--- src/rtl/neuron_sequencer.sv ---
// rtl/neuron_sequencer.sv - per-image neuron scoring sequencer with running argmax
`timescale 1ns/1ps
module neuron_sequencer #(
  parameter int NEURONS      = 10,
  parameter int PIXEL_N      = 785,
  parameter int PARALLEL     = 4,
  parameter int BUS_WIDTH    = 7,
  parameter int VAL_SIZE     = 26,
  parameter int DRAIN_CYCLES = 12,
  localparam int CHUNKS      = (PIXEL_N + PARALLEL*BUS_WIDTH - 1) / (PARALLEL*BUS_WIDTH),
  localparam int NW          = $clog2(NEURONS),
  localparam int CW          = $clog2(CHUNKS + 1)
) (
  input  logic                clk,
  input  logic                GlobalReset,
  input  logic                start,
  input  logic [VAL_SIZE-1:0] dp_value,
  output logic                dp_clear,
  output logic                fetch_en,
  output logic [NW-1:0]       neuron_idx,
  output logic [CW-1:0]       chunk_idx,
  output logic                busy,
  output logic                done,
  output logic [NW-1:0]       class_idx,
  output logic [VAL_SIZE-1:0] max_value
);

  localparam int PW = (BUS_WIDTH > 1) ? $clog2(BUS_WIDTH) : 1;
  localparam int DW = (DRAIN_CYCLES > 1) ? $clog2(DRAIN_CYCLES) : 1;

  typedef enum logic [2:0] {
    IDLE    = 3'd0,
    CLEAR   = 3'd1,
    FEED    = 3'd2,
    DRAIN   = 3'd3,
    CAPTURE = 3'd4,
    DONE    = 3'd5
  } state_t;

  state_t              state_q, state_d;
  logic [NW-1:0]       neuron_q, neuron_d;
  logic [CW-1:0]       chunk_q, chunk_d;
  logic [PW-1:0]       phase_q, phase_d;
  logic [DW-1:0]       drain_q, drain_d;
  logic [NW-1:0]       class_q, class_d;
  logic [VAL_SIZE-1:0] max_q, max_d;
  logic                dp_clear_q, dp_clear_d;
  logic                fetch_en_q, fetch_en_d;
  logic                busy_q, busy_d;
  logic                done_q, done_d;

  always_comb begin
    state_d  = state_q;
    neuron_d = neuron_q;
    chunk_d  = chunk_q;
    phase_d  = phase_q;
    drain_d  = drain_q;
    class_d  = class_q;
    max_d    = max_q;
    case (state_q)
      IDLE: begin
        if (start) begin
          state_d  = CLEAR;
          neuron_d = '0;
        end
      end
      CLEAR: begin
        state_d = FEED;
        chunk_d = '0;
        phase_d = '0;
      end
      FEED: begin
        if (phase_q == PW'(BUS_WIDTH - 1)) begin
          phase_d = '0;
          chunk_d = chunk_q + 1'b1;
          if (chunk_q == CW'(CHUNKS - 1)) begin
            state_d = DRAIN;
            drain_d = '0;
          end
        end else begin
          phase_d = phase_q + 1'b1;
        end
      end
      DRAIN: begin
        if (drain_q == DW'(DRAIN_CYCLES - 1)) state_d = CAPTURE;
        else drain_d = drain_q + 1'b1;
      end
      CAPTURE: begin
        // Strict compare keeps the earlier (lower) neuron on ties.
        if (neuron_q == '0 || $signed(dp_value) > $signed(max_q)) begin
          max_d   = dp_value;
          class_d = neuron_q;
        end
        if (neuron_q == NW'(NEURONS - 1)) begin
          state_d = DONE;
        end else begin
          neuron_d = neuron_q + 1'b1;
          state_d  = CLEAR;
        end
      end
      DONE:    state_d = IDLE;
      default: state_d = IDLE;
    endcase

    // Outputs are decoded from the next state so they come straight from flops.
    dp_clear_d = (state_d == CLEAR);
    fetch_en_d = (state_d == FEED);
    busy_d     = (state_d != IDLE);
    done_d     = (state_d == DONE);
  end

  always_ff @(posedge clk or posedge GlobalReset) begin
    if (GlobalReset) begin
      state_q    <= IDLE;
      neuron_q   <= '0;
      chunk_q    <= '0;
      phase_q    <= '0;
      drain_q    <= '0;
      class_q    <= '0;
      max_q      <= '0;
      dp_clear_q <= 1'b0;
      fetch_en_q <= 1'b0;
      busy_q     <= 1'b0;
      done_q     <= 1'b0;
    end else begin
      state_q    <= state_d;
      neuron_q   <= neuron_d;
      chunk_q    <= chunk_d;
      phase_q    <= phase_d;
      drain_q    <= drain_d;
      class_q    <= class_d;
      max_q      <= max_d;
      dp_clear_q <= dp_clear_d;
      fetch_en_q <= fetch_en_d;
      busy_q     <= busy_d;
      done_q     <= done_d;
    end
  end

  assign dp_clear   = dp_clear_q;
  assign fetch_en   = fetch_en_q;
  assign busy       = busy_q;
  assign done       = done_q;
  assign neuron_idx = neuron_q;
  assign chunk_idx  = chunk_q;
  assign class_idx  = class_q;
  assign max_value  = max_q;

endmodule

--- config.mk ---
export PLATFORM = ihp-sg13g2
export DESIGN_NAME = neuron_sequencer
export DESIGN_NICKNAME = d
export VERILOG_FILES = /design/src/rtl/neuron_sequencer.sv
export SDC_FILE = /design/constraint.sdc
export NUM_CORES = 1
export LEC_CHECK = 0
export ABC_CLOCK_PERIOD_IN_PS = 3500
export BUFFER_PORTS_ARGS = -buffer_cell sg13g2_buf_4
export CAP_MARGIN = 20
export CORE_MARGIN = 20
export CORE_UTILIZATION = 55
export CTS_CLUSTER_SIZE = 8
export DETAILED_ROUTE_END_ITERATION = 8
export HOLD_SLACK_MARGIN = 0.12
export PLACE_DENSITY = 0.81
export SLEW_MARGIN = 5
export SYNTH_ARGS = -nofsm -noshare
export SYNTH_HDL_FRONTEND = slang
export SYNTH_SLANG_ARGS = --single-unit
--- constraint.sdc ---
create_clock -name clk -period 3.5 [get_ports clk]
set_clock_uncertainty 0.2 [all_clocks]
set_input_delay 0.525 -clock clk [delete_from_list [all_inputs] [get_ports clk]]
set_output_delay 0.525 -clock clk [all_outputs]
set_load 0.005 [all_outputs]
== Word level (Yosys, flattened, before mapping) ==
Cells that the tools add are included.

* Mux-type cells: 17
* Eq/ne operators: 16
* Order comparisons: 1
* Reductions and logical operators: 11
* $add $sub $neg: 4

{| class="wikitable"
|+ Operators with widths
! kind !! number
|-
| 26-bit > comparator || 1
|-
| 4-bit two-way mux || 5
|-
| 3-bit two-way mux || 6
|-
| 4-bit one-hot mux with 2 select lines || 2
|-
| 3-bit one-hot mux with 5 select lines || 1
|-
| 2-bit != test, second input constant || 5
|-
| 5-bit one-hot mux with 2 select lines || 1
|-
| 3-bit by 2-bit == test with 1-bit output, second input constant || 3
|-
| 3-bit == test, second input constant || 3
|-
| 4-bit by 1-bit adder with 4-bit output, second input constant || 2
|-
| 4-bit == test, second input constant || 2
|-
| 3-bit by 1-bit == test with 1-bit output, second input constant || 2
|-
| 3-bit one-hot mux with 2 select lines || 1
|-
| 2-bit nonzero test || 3
|-
| 5-bit by 1-bit adder with 5-bit output, second input constant || 1
|-
| 5-bit == test, second input constant || 1
|-
| 5-bit two-way mux || 1
|-
| 4-bit zero test || 1
|-
| 2-bit AND reduction || 2
|-
| 4-bit AND reduction || 1
|-
| 3-bit by 1-bit adder with 3-bit output, second input constant || 1
|-
| 3-bit zero test || 1
|-
| 3-bit AND reduction || 1
|-
| 3-bit nonzero test || 1
|-
| 1-bit logical OR || 1
|}

* Bits of input ports: 29
* Register bits: 53
* Word-level logic and storage cells: 60
* Output and inout bits: 43

== Longest topological paths before layout ==
Gate-level depths: netlist of the first run.

* Depth in word-level cells: 5
* Depth in mapped cells: 9
* Depth with buffers taken out: 7

== Worst setup path before layout of the first run ==
OpenSTA, ideal clock, no wires.

* Kind: input-to-reg
* Start: input dp_value[15]
* End: register max_q[0] (netlist: max_value[0])
* Arrival time: 1,592 ps
* Slack: 1,591 ps
* Stages on the path: 9
* Library setup time: 117 ps
* Path buffers: 2
* Required time: 3,183 ps
* Cells stage by stage: xor2_1 > nor4_2 > nand4_1 > or4_1 > nand3_1 > o21ai_1 > buf_8 > buf_16 > mux2_1

* Word-level cells in the longest chain between the ends: 3

{| class="wikitable"
|+ Ends and longest elaborated chain
! item !! RTL line !! source
|-
| start, declared || 17 || <nowiki>input logic [VAL_SIZE-1:0] dp_value,</nowiki>
|-
| 26-bit > comparator || 90 || <nowiki>if (neuron_q == '0 || $signed(dp_value) > $signed(max_q)) begin</nowiki>
|-
| 1-bit logical OR || 90 ||
|-
| 2-bit AND reduction (no line) || n/a ||
|-
| end signal, assigned || 132 || <nowiki>max_q <= max_d;</nowiki>
|-
| end, declared || 46 || <nowiki>logic [VAL_SIZE-1:0] max_q, max_d;</nowiki>
|}

No other way between the ends.
A chain may end at the register's enable or synchronous reset.

== Worst setup path after layout of the first run ==
Same ends and word-level chain as after synthesis.

==> flow_metrics.py, run 1 <==
metrics = {
    "outcome": {
        "outcome": "completed",
    },
    "sta": {
        "final_hold_viol_count": 0,
        "rsz0062_at_grt": "no",
        "tightest_slew_ns": 0.2745,
        "relSlewSlack_pct": 89.05,
        "finalSetupTns_ns": 0,
        "period_minus_slack_ns": 2.128,
        "fmax_mhz": 470.0,
        "slew_violations": 0,
        "post-route-period-util_pct": 60.80,
        "drv_fanout": 0,
        "setup_viol": 0,
    },
    "setup_path": {
        "ff2ff_setup_slack_ns": 1.49,
        "r2r_cells": 9,
        "worstSetupStartpointType": "input pin",
        "cp_num_buf_inv": 3,
        "slowest_stage": "buf_1",
        "criticalPathCategory": "input pin to flip-flop",
        "cp.required_ns": 3.42,
        "cp_cell_sequence": "buf_4 -> xor2_1 -> nor4_2 -> nand4_1 -> nor2_1 -> a221oi_1 -> o21ai_1 -> buf_1 -> buf_1 -> mux2_1",
        "rr_startpoint": "max_value[16]$_DFFE_PP0P_",
        "timing.rr.end": "max_value[0]$_DFFE_PP0P_",
        "cp_top_family": "buffers and inverters",
        "crit_fanout": 8,
        "arrival_ns": 2.05,
        "path_common_cell": "buf_1",
        "slowest_delay_ns": 0.25,
        "end_kind": "flip-flop",
    },
    "yosys": {
        "synth_top_area_share_pct": 48.46,
        "ys_ff_latch": 53,
        "synthCells": 306,
        "synth.area.top_cells": "dfrbpq_1, mux2_1, nor2b_1",
        "synth_nets": 335,
        "ys.flop_type": "dfrbpq_1",
        "synth_area_um2": 5358,
        "yosys_warnings": 1,
        "avgSynthCellArea_um2": 17.51,
        "yosysUniqueCellTypes": 33,
        "yosysTopAreaCell": "dfrbpq_1",
        "ys_seq_area_share_pct": 48.46,
    },
    "floorplan": {
        "die_area_um2": 19240,
        "rows": 25,
        "io_pins": 72,
        "initial_core_util_pct": 57.62,
        "dieWidth_um": 138.7,
        "die_y_um": 138.7,
        "tap_cells": 0,
        "coreArea_um2": 9299,
    },
    "pwr": {
        "p_sw_share_pct": 15.86,
        "pwr-share-comb_pct": 8.9,
        "clkPwrFrac_pct": 19.5,
        "p_int_uw": 964.3,
        "switchingPower_uw": 181.9,
        "leakage_nw": 216.2,
        "vdd_drop_max_mv": 1.282,
        "power.density_nw_per_um2": 176.0,
        "pwr-share-seq_pct": 71.6,
    },
    "global_routing": {
        "grt_pass1_wl_um": 15850,
        "grt_max_degree": 9,
        "grtUsageTotal_pct": 7.238,
        "grt-ovfl-total": 0,
        "grt_antenna_before_repair": 0,
        "grt_pass1_vias": 2450,
    },
    "finish": {
        "fin_cells": 399,
        "nNetsFinal": 427,
        "final_area_um2": 6514,
        "area_growth_pct": 21.57,
        "antenna_cells": 0,
        "fin_util_pct": 70.05,
        "drive_gt1_share_pct": 21.80,
    },
    "placed_design": {
        "numPortBuffers": 71,
        "placed_cell_area_um2": 6367,
        "gp_congestion": 0.5047,
        "dp.cells": 387,
        "dp_hpwl_um": 7959,
    },
    "clock_network": {
        "root_buffer": "buf_4",
        "cts_tree": "done",
        "cts.htree.levels": 3,
        "clk_pin_slew_ns": 0.05,
        "cts_setup_buffers": 0,
        "insertion_delay_ns": 0.23,
        "clock_path_buffers": 2,
        "cts_hold_buf": 0,
        "ctsResizeCount": 0,
        "cts.sinks": 53,
        "cts_buffers": 9,
    },
    "routing": {
        "viasPerCell": 6.025,
        "avgRoutedWirePerCell_um": 24.78,
        "drc_errors": 0,
        "num_vias": 2404,
        "firstDrtPassIters": 4,
        "ant_nets": 0,
        "routed_wl_um": 9886,
        "dr.first_iter.drc_count": 135,
    },
    "min_path": {
        "hold_class": "flip-flop to flip-flop",
        "hold_path_startpoint": "chunk_idx[4]$_DFFE_PP0P_",
        "hold_end": "chunk_idx[4]$_DFFE_PP0P_",
        "holdPathStages": 1,
    },
    "job": {
        "maxCapViolCount": 0,
    },
}
registers in the layout, indices dropped and copies added, names as in the netlist:
signal      flops
class_idx       4
dp_clear        1
drain_q         4
max_value      26
busy            1
done            1
neuron_idx      4
chunk_idx       5
state_q         3
fetch_en        1
phase_q         3
stage by stage:
stage | hold WS, ns | total power, mW | worst slack [ns]
6_report | 0.1209 | 1.146 | 1.372
5_1_grt | 0.1570 | 1.185 | 1.214
4_1_cts | 0.1229 | 1.156 | 1.368
3_5_place_dp | 0.1087 | 0.9326 | 1.117
3_3_place_gp | 0.1087 | 0.9306 | 1.185
2_1_floorplan | 0.09007 | 0.8767 | 1.591
synthesized netlist by cell type (all sizes together), types with 8 or more instances:
library cell,number
a21oi,11
a221oi,8
dfrbpq,53
inv,26
mux2,30
nand2,19
nand2b,14
nand4,10
nor2,18
nor2b,26
nor3,11
o21ai,23
xor2,14
worst max-delay path by stage:
stage,from,end,slack [ns],cells after the start
after floorplan,dp_value[15],max_value[0]$_DFFE_PP0P_,1.59,9
after global placement,dp_value[15],max_value[2]$_DFFE_PP0P_,1.19,10
after detailed placement,dp_value[15],max_value[4]$_DFFE_PP0P_,1.12,10
after CTS,dp_value[15],max_value[0]$_DFFE_PP0P_,1.37,10
after global routing,dp_value[15],max_value[0]$_DFFE_PP0P_,1.21,10
final,dp_value[15],max_value[0]$_DFFE_PP0P_,1.37,10
worst reg2reg max path, stage delays in order, from the launching register on:
cell,delay (ns)
dfrbpq_1,0.23
xor2_1,0.14
nor4_2,0.16
nand4_1,0.20
nor2_1,0.10
a221oi_1,0.10
o21ai_1,0.14
buf_1,0.18
buf_1,0.25
mux2_1,0.21
logic make-up (layout without fill, tap and decap cells):
| logic type | count (synthesis) | after routing | synth area share, % |
|---|---|---|---|
| xor+xnor | 21 | 21 | 5.689 |
| mux | 30 | 30 | 10.16 |
| flops | 53 | 53 | 48.46 |
| simple gates | 119 | 119 | 20.56 |
| buf+inv | 32 | 125 | 5.215 |
| compound gates | 51 | 51 | 9.920 |
final cells by class:
cell class,count,area [um2]
repair buffers,87,1147
inverters,26,141.5
clock inverters,3,16.33
fillers,442,2785
multi-input cells,221,2482
flip-flops and latches,53,2596
clock buffers,9,130.6
layout by cell type, fill, tap and decap left out, types with 3 or more instances in the layout:
cell      count
buf_4        80
dfrbpq_1     53
mux2_1       30
inv_1        29
nor2b_1      25
o21ai_1      23
nand2_1      19
nor2_1       17
buf_1        16
xor2_1       14
nand2b_1     14
nor3_1       11
a21oi_1      11
nand4_1      10
a221oi_1      8
xnor2_1       7
nand3_1       6
a21o_1        5
a22oi_1       4
or2_1         4
nor4_2        3
layer usage:
| metal | wire length [um] | track usage (%) | vias to the layer above |
|---|---|---|---|
| Metal5 | 0 | 0 | - |
| Metal4 | 236 | 0 | 0 |
| Metal3 | 3966 | 10.49 | 45 |
| Metal2 | 5683 | 19.64 | 1074 |
| Metal1 | - | - | 1285 |
power by group through the flow:
| stage | sequential [mW] | combinational [mW] | clock, mW |
|---|---|---|---|
| global placement | 0.830 | 0.100 | 0 |
| floorplan | 0.829 | 0.0481 | 0 |
| detailed placement | 0.831 | 0.102 | 0 |
| CTS | 0.821 | 0.102 | 0.233 |
| global route | 0.821 | 0.111 | 0.253 |
| finish | 0.821 | 0.102 | 0.224 |
Power figures use the tool's default switching activity.
==> run 2, diff against run 1 <==
- ABC_CLOCK_PERIOD_IN_PS: 3500 -> 1900
- CORE_UTILIZATION: 55 -> 50
- PLACE_DENSITY: 0.81 -> 0.77
- clock period: 3.5 -> 1.9 ns (I/O delays scaled with it)
==> run 2 against run 1 <==
Compared with the run above:
- non-clock buffer count increased by 25
- setup slack got worse by 1.3 ns
- first-iteration DRC count down 7.4%
- largest cell class unchanged
==> flow_metrics.py, run 2 (synthesis results as in run 1) <==
metrics = {
    "outcome": {
        "outcome": "completed",
    },
    "sta": {
        "drv_fanout": 0,
        "tightest_slew_ns": 0.2934,
        "fmax_mhz": 558.1,
        "setup_viol": 0,
        "slew_violations": 0,
        "relSlewSlack_pct": 88.30,
        "final_hold_viol_count": 0,
        "period_minus_slack_ns": 1.792,
        "post-route-period-util_pct": 94.30,
    },
    "floorplan": {
        "initial_core_util_pct": 52.83,
        "dieWidth_um": 143.5,
        "tap_cells": 0,
        "rows": 26,
        "die_y_um": 143.5,
        "io_pins": 72,
        "die_area_um2": 20600,
        "coreArea_um2": 10140,
    },
    "global_routing": {
        "grtUsagemetal4_pct": 0,
        "grt_pass1_vias": 2585,
        "metal3_usage_pct": 10.64,
        "grt_antenna_before_repair": 0,
        "busiest_layer": "Metal2",
        "grt_use_metal2_pct": 19.52,
        "grt_pass1_wl_um": 16680,
        "grtUsageTotal_pct": 7.272,
        "grt-ovfl-total": 0,
        "grt_max_degree": 9,
    },
    "finish": {
        "layout_commonest_cell": "buf_4",
        "antenna_cells": 0,
        "fin_util_pct": 69.36,
        "layout_common_cells": "buf_4, dfrbpq_1, mux2_1",
        "largest_reg_flops": 26,
        "nNetsFinal": 452,
        "fin_cells": 424,
        "drive_gt1_share_pct": 22.64,
        "area_growth_pct": 31.29,
    },
    "setup_path": {
        "crit_fanout": 8,
        "worstSetupStartpointType": "input pin",
        "slowest_stage": "dlygate4sd3_1",
        "end_kind": "flip-flop",
        "cp_num_buf_inv": 3,
        "cp.required_ns": 1.82,
        "criticalPathCategory": "input pin to flip-flop",
        "cp_top_family": "buffers and inverters",
        "cp_cell_sequence": "dlygate4sd3_1 -> nor2b_1 -> a221oi_1 -> nand4_1 -> or4_1 -> nand3_1 -> o21ai_1 -> buf_4 -> buf_16 -> mux2_1",
        "arrival_ns": 1.71,
        "slowest_delay_ns": 0.40,
    },
    "clock_network": {
        "cts.htree.levels": 3,
        "cts.sinks": 53,
        "clk_pin_slew_ns": 0.05,
        "clock_path_buffers": 2,
        "cts_buffers": 9,
        "root_buffer": "buf_4",
        "cts_tree": "done",
        "insertion_delay_ns": 0.23,
    },
    "placed_design": {
        "numPortBuffers": 71,
        "dp_hpwl_um": 8172,
        "gp_congestion": 0.4839,
        "dp.cells": 390,
    },
    "routing": {
        "dr.first_iter.drc_count": 125,
        "routed_wl_um": 10790,
        "drc_errors": 0,
        "avgRoutedWirePerCell_um": 25.45,
        "ant_nets": 0,
        "firstDrtPassIters": 4,
        "viasPerCell": 5.828,
        "num_vias": 2471,
    },
    "pwr": {
        "leakage_nw": 253.2,
        "power.density_nw_per_um2": 307.1,
        "power_mw": 2.161,
        "vdd_drop_max_mv": 3.421,
    },
    "min_path": {
        "hold_class": "flip-flop to flip-flop",
    },
    "job": {
        "maxCapViolCount": 0,
    },
}
run 2: changes by cell type in the layout (fill, tap and decap cells not counted), moves of 3 or more:
cell	previous run	this run
dfrbpq_2	0	3
buf_1	16	13
dfrbpq_1	53	50
dlygate4sd2_1	0	7
buf_4	80	73
buf_2	0	3
buf_8	0	3
dlygate4sd3_1	0	20
run 2: metrics by stage:
step                      TNS, ns  worst slack (ns)  hold WS (ns)  area, um2
after floorplan                 0            0.2311       0.09007       5358
after global placement          0           0.02566        0.1058       6450
after detailed placement        0          0.002801        0.1049       6450
after CTS                       0           0.01498        0.1267       7038
after global routing      -0.5209          -0.03882        0.1383       7034
final                           0            0.1084        0.1254       7034
run 2: layer usage:
layer   wire length, um  up-vias
Metal1                -     1337
Metal2             6176     1102
Metal3             4461       32
Metal4              152        0
Metal5                0        -
run 2: timing repair:
| action | CTS | global route |
|---|---|---|
| setup buffers | 0 | 2 |
| endpoints found under the setup margin | 0 | 26 |
| hold endpoints to repair | 28 | 0 |
| resized for setup | 0 | 20 |
| hold buffers | 27 | 0 |
run 2: final cells by class:
| class | count | area [um2] |
|---|---|---|
| clock buffer | 9 | 130.6 |
| clock inverter | 3 | 16.33 |
| fill | 455 | 3108 |
| multi-input combinational | 221 | 2502 |
| timing repair buffer | 112 | 1640 |
| inverter | 26 | 143.3 |
| sequential | 53 | 2602 |
run 2: worst reg2reg max path, delay by kind of cell (launching register included):
family / cells / stage delay (ns)
simple gates: 3 / 0.48
buf+inv: 2 / 0.26
compound gates: 2 / 0.25
flops: 1 / 0.22
mux: 1 / 0.15
xor+xnor: 1 / 0.12
run 2: final timing paths:
kind	from	to	slack [ns]	depth (start not counted)
max	dp_value[5]	max_value[0]$_DFFE_PP0P_	0.11	10
min	chunk_idx[4]$_DFFE_PP0P_	chunk_idx[4]$_DFFE_PP0P_	0.13	1
max in group asynchronous	GlobalReset	max_value[11]$_DFFE_PP0P_	0.91	4
min in group asynchronous	GlobalReset	phase_q[1]$_DFFE_PP0P_	0.24	2
max reg2reg	max_value[3]$_DFFE_PP0P_	max_value[0]$_DFFE_PP0P_	0.11	9
min reg2reg	chunk_idx[4]$_DFFE_PP0P_	chunk_idx[4]$_DFFE_PP0P_	0.13	1
run 2: where the power goes:
group / internal, mW / switching, mW
clock network: 0.180 / 0.246
registers: 1.49 / 0.0232
logic: 0.134 / 0.0878
total: 1.80 / 0.357
==> run 3, diff against run 2 <==
- PLACE_DENSITY: 0.77 -> 0.78
- REMOVE_ABC_BUFFERS: not set -> 1
==> run 3 against run 2 <==
Compared with the run above:
- register-to-register slack about the same
- setup slack worse by 0.074 ns
- flip-flop and latch count unchanged
- largest cell class unchanged
- core utilization rose by 0.68 points
==> flow_metrics.py, run 3 (synthesis results as in run 1) <==
metrics = {
    "routing": {
        "wl_metal3_um": 4516,
        "ant_nets": 0,
        "wl_metal2_um": 6093,
        "drc_errors": 0,
        "routed_wl_um": 10860,
        "dr.first_iter.drc_count": 122,
        "firstDrtPassIters": 4,
        "wl_metal4_um": 252,
        "num_vias": 2573,
        "viasPerCell": 5.888,
        "avgRoutedWirePerCell_um": 24.86,
    },
    "finish": {
        "drive_gt1_share_pct": 22.20,
        "nNetsFinal": 465,
        "final_area_um2": 7103,
        "layout_commonest_cell": "buf_4",
        "largest_reg_flops": 26,
        "area_growth_pct": 32.58,
        "layout_common_cells": "buf_4, dfrbpq_1, mux2_1",
        "fin_cells": 437,
        "antenna_cells": 0,
    },
    "setup_path": {
        "worstSetupStartpointType": "input pin",
        "crit_fanout": 3,
        "criticalPathCategory": "input pin to flip-flop",
        "cp_top_family": "buffers and inverters",
        "slowest_delay_ns": 0.35,
        "arrival_ns": 1.79,
        "cp.required_ns": 1.82,
        "cp_cell_sequence": "dlygate4sd3_1 -> buf_4 -> xnor2_1 -> nand4_1 -> nor2_1 -> a221oi_1 -> o21ai_1 -> buf_2 -> buf_1 -> mux2_1",
        "end_kind": "flip-flop",
        "cp_num_buf_inv": 4,
        "slowest_stage": "dlygate4sd3_1",
    },
    "floorplan": {
        "die_y_um": 143.5,
        "initial_core_util_pct": 52.83,
        "rows": 26,
        "coreArea_um2": 10140,
        "dieWidth_um": 143.5,
        "io_pins": 72,
        "die_area_um2": 20600,
        "tap_cells": 0,
    },
    "clock_network": {
        "clock_path_buffers": 2,
        "cts.sinks": 53,
        "clk_pin_slew_ns": 0.05,
        "cts.htree.levels": 3,
        "insertion_delay_ns": 0.23,
        "cts_buffers": 9,
        "root_buffer": "buf_4",
        "cts_tree": "done",
    },
    "placed_design": {
        "numPortBuffers": 71,
        "dp_hpwl_um": 8381,
        "gp_congestion": 0.4910,
        "pre_cts_ws_ns": -0.04029,
        "dp.cells": 396,
        "placed_cell_area_um2": 6474,
    },
    "global_routing": {
        "grt-ovfl-total": 0,
        "grtUsageTotal_pct": 7.452,
        "grt_pass1_wl_um": 17090,
        "grt_pass1_vias": 2638,
        "grt_max_degree": 9,
        "grt_antenna_before_repair": 0,
    },
    "outcome": {
        "outcome": "completed",
    },
    "pwr": {
        "vdd_drop_max_mv": 3.242,
        "power.density_nw_per_um2": 303.4,
        "leakage_nw": 247.5,
    },
    "sta": {
        "fmax_mhz": 536.1,
        "tightest_slew_ns": 0.2347,
        "setup_viol": 0,
        "period_minus_slack_ns": 1.865,
        "drv_fanout": 0,
        "finalSetupTns_ns": 0,
        "setup_ws_ns": 0.03482,
        "post-route-period-util_pct": 98.17,
        "relSlewSlack_pct": 90.64,
        "slew_violations": 0,
        "final_hold_viol_count": 0,
        "rsz0062_at_grt": "yes",
    },
    "job": {
        "maxCapViolCount": 0,
    },
    "min_path": {
        "hold_class": "input pin to asynchronous set/reset pin",
    },
}
[run 3: cell type report]
class / count / area (um2)
Clock buffer: 9 / 130.6
Clock inverter: 3 / 16.33
Fill cell: 464 / 3039
Inverter: 26 / 141.5
Multi-Input combinational cell: 221 / 2500
Sequential cell: 53 / 2596
Timing Repair Buffer: 125 / 1718
[run 3: per-layer routing]
metal / track usage, % / vias up / part of all wire (%)
Metal1: - / 1363 / -
Metal2: 19.84 / 1164 / 56
Metal3: 11.03 / 46 / 42
Metal4: 0 / 0 / 2.3
Metal5: 0 / - / 0
[run 3: through the flow]
| stage | hold WS (ns) | total power, mW | utilization, % |
|---|---|---|---|
| global route | 0.1349 | 2.230 | 70.04 |
| global placement | 0.1022 | 1.716 | 63.83 |
| finish | 0.1296 | 2.156 | 70.04 |
| CTS | 0.1265 | 2.172 | 69.62 |
| detailed placement | 0.1153 | 1.721 | 63.83 |
| floorplan | 0.09007 | 1.615 | - |
[run 3: where the power goes]
part	internal (mW)	switching (mW)
combinational	0.138	0.0874
sequential	1.49	0.0230
clock	0.180	0.238
[run 3: path summary, 6_finish.rpt]
| path | from | endpoint | slack, ns | depth (start not counted) |
|---|---|---|---|---|
| max in group asynchronous | GlobalReset | class_idx[1]$_DFFE_PP0P_ | 0.95 | 4 |
| min in group clk | drain_q[0]$_DFFE_PP0P_ | drain_q[0]$_DFFE_PP0P_ | 0.13 | 2 |
| hold reg to reg | drain_q[0]$_DFFE_PP0P_ | drain_q[0]$_DFFE_PP0P_ | 0.13 | 2 |
| setup / recovery | dp_value[9] | max_value[25]$_DFFE_PP0P_ | 0.03 | 10 |
| setup reg to reg | max_value[16]$_DFFE_PP0P_ | max_value[25]$_DFFE_PP0P_ | 0.10 | 9 |
| hold / removal | GlobalReset | chunk_idx[1]$_DFFE_PP0P_ | 0.13 | 2 |
[run 3: worst register-to-register path: cells and delay by family, from the launching register on]
| family | cells | stage delay [ns] |
|---|---|---|
| AO/OA/AOI/OAI | 2 | 0.27 |
| XOR/XNOR | 1 | 0.14 |
| buffers and inverters | 2 | 0.25 |
| flip-flops | 1 | 0.23 |
| multiplexers | 1 | 0.16 |
| AND/OR/NAND/NOR | 3 | 0.44 |
[run 3: timing repair]
item | in CTS | in global routing
gates resized for setup | 0 | 9
hold endpoints to repair | 28 | 0
setup endpoints to repair | 0 | 30
setup buffers | 0 | 5
hold buffers | 27 | 0
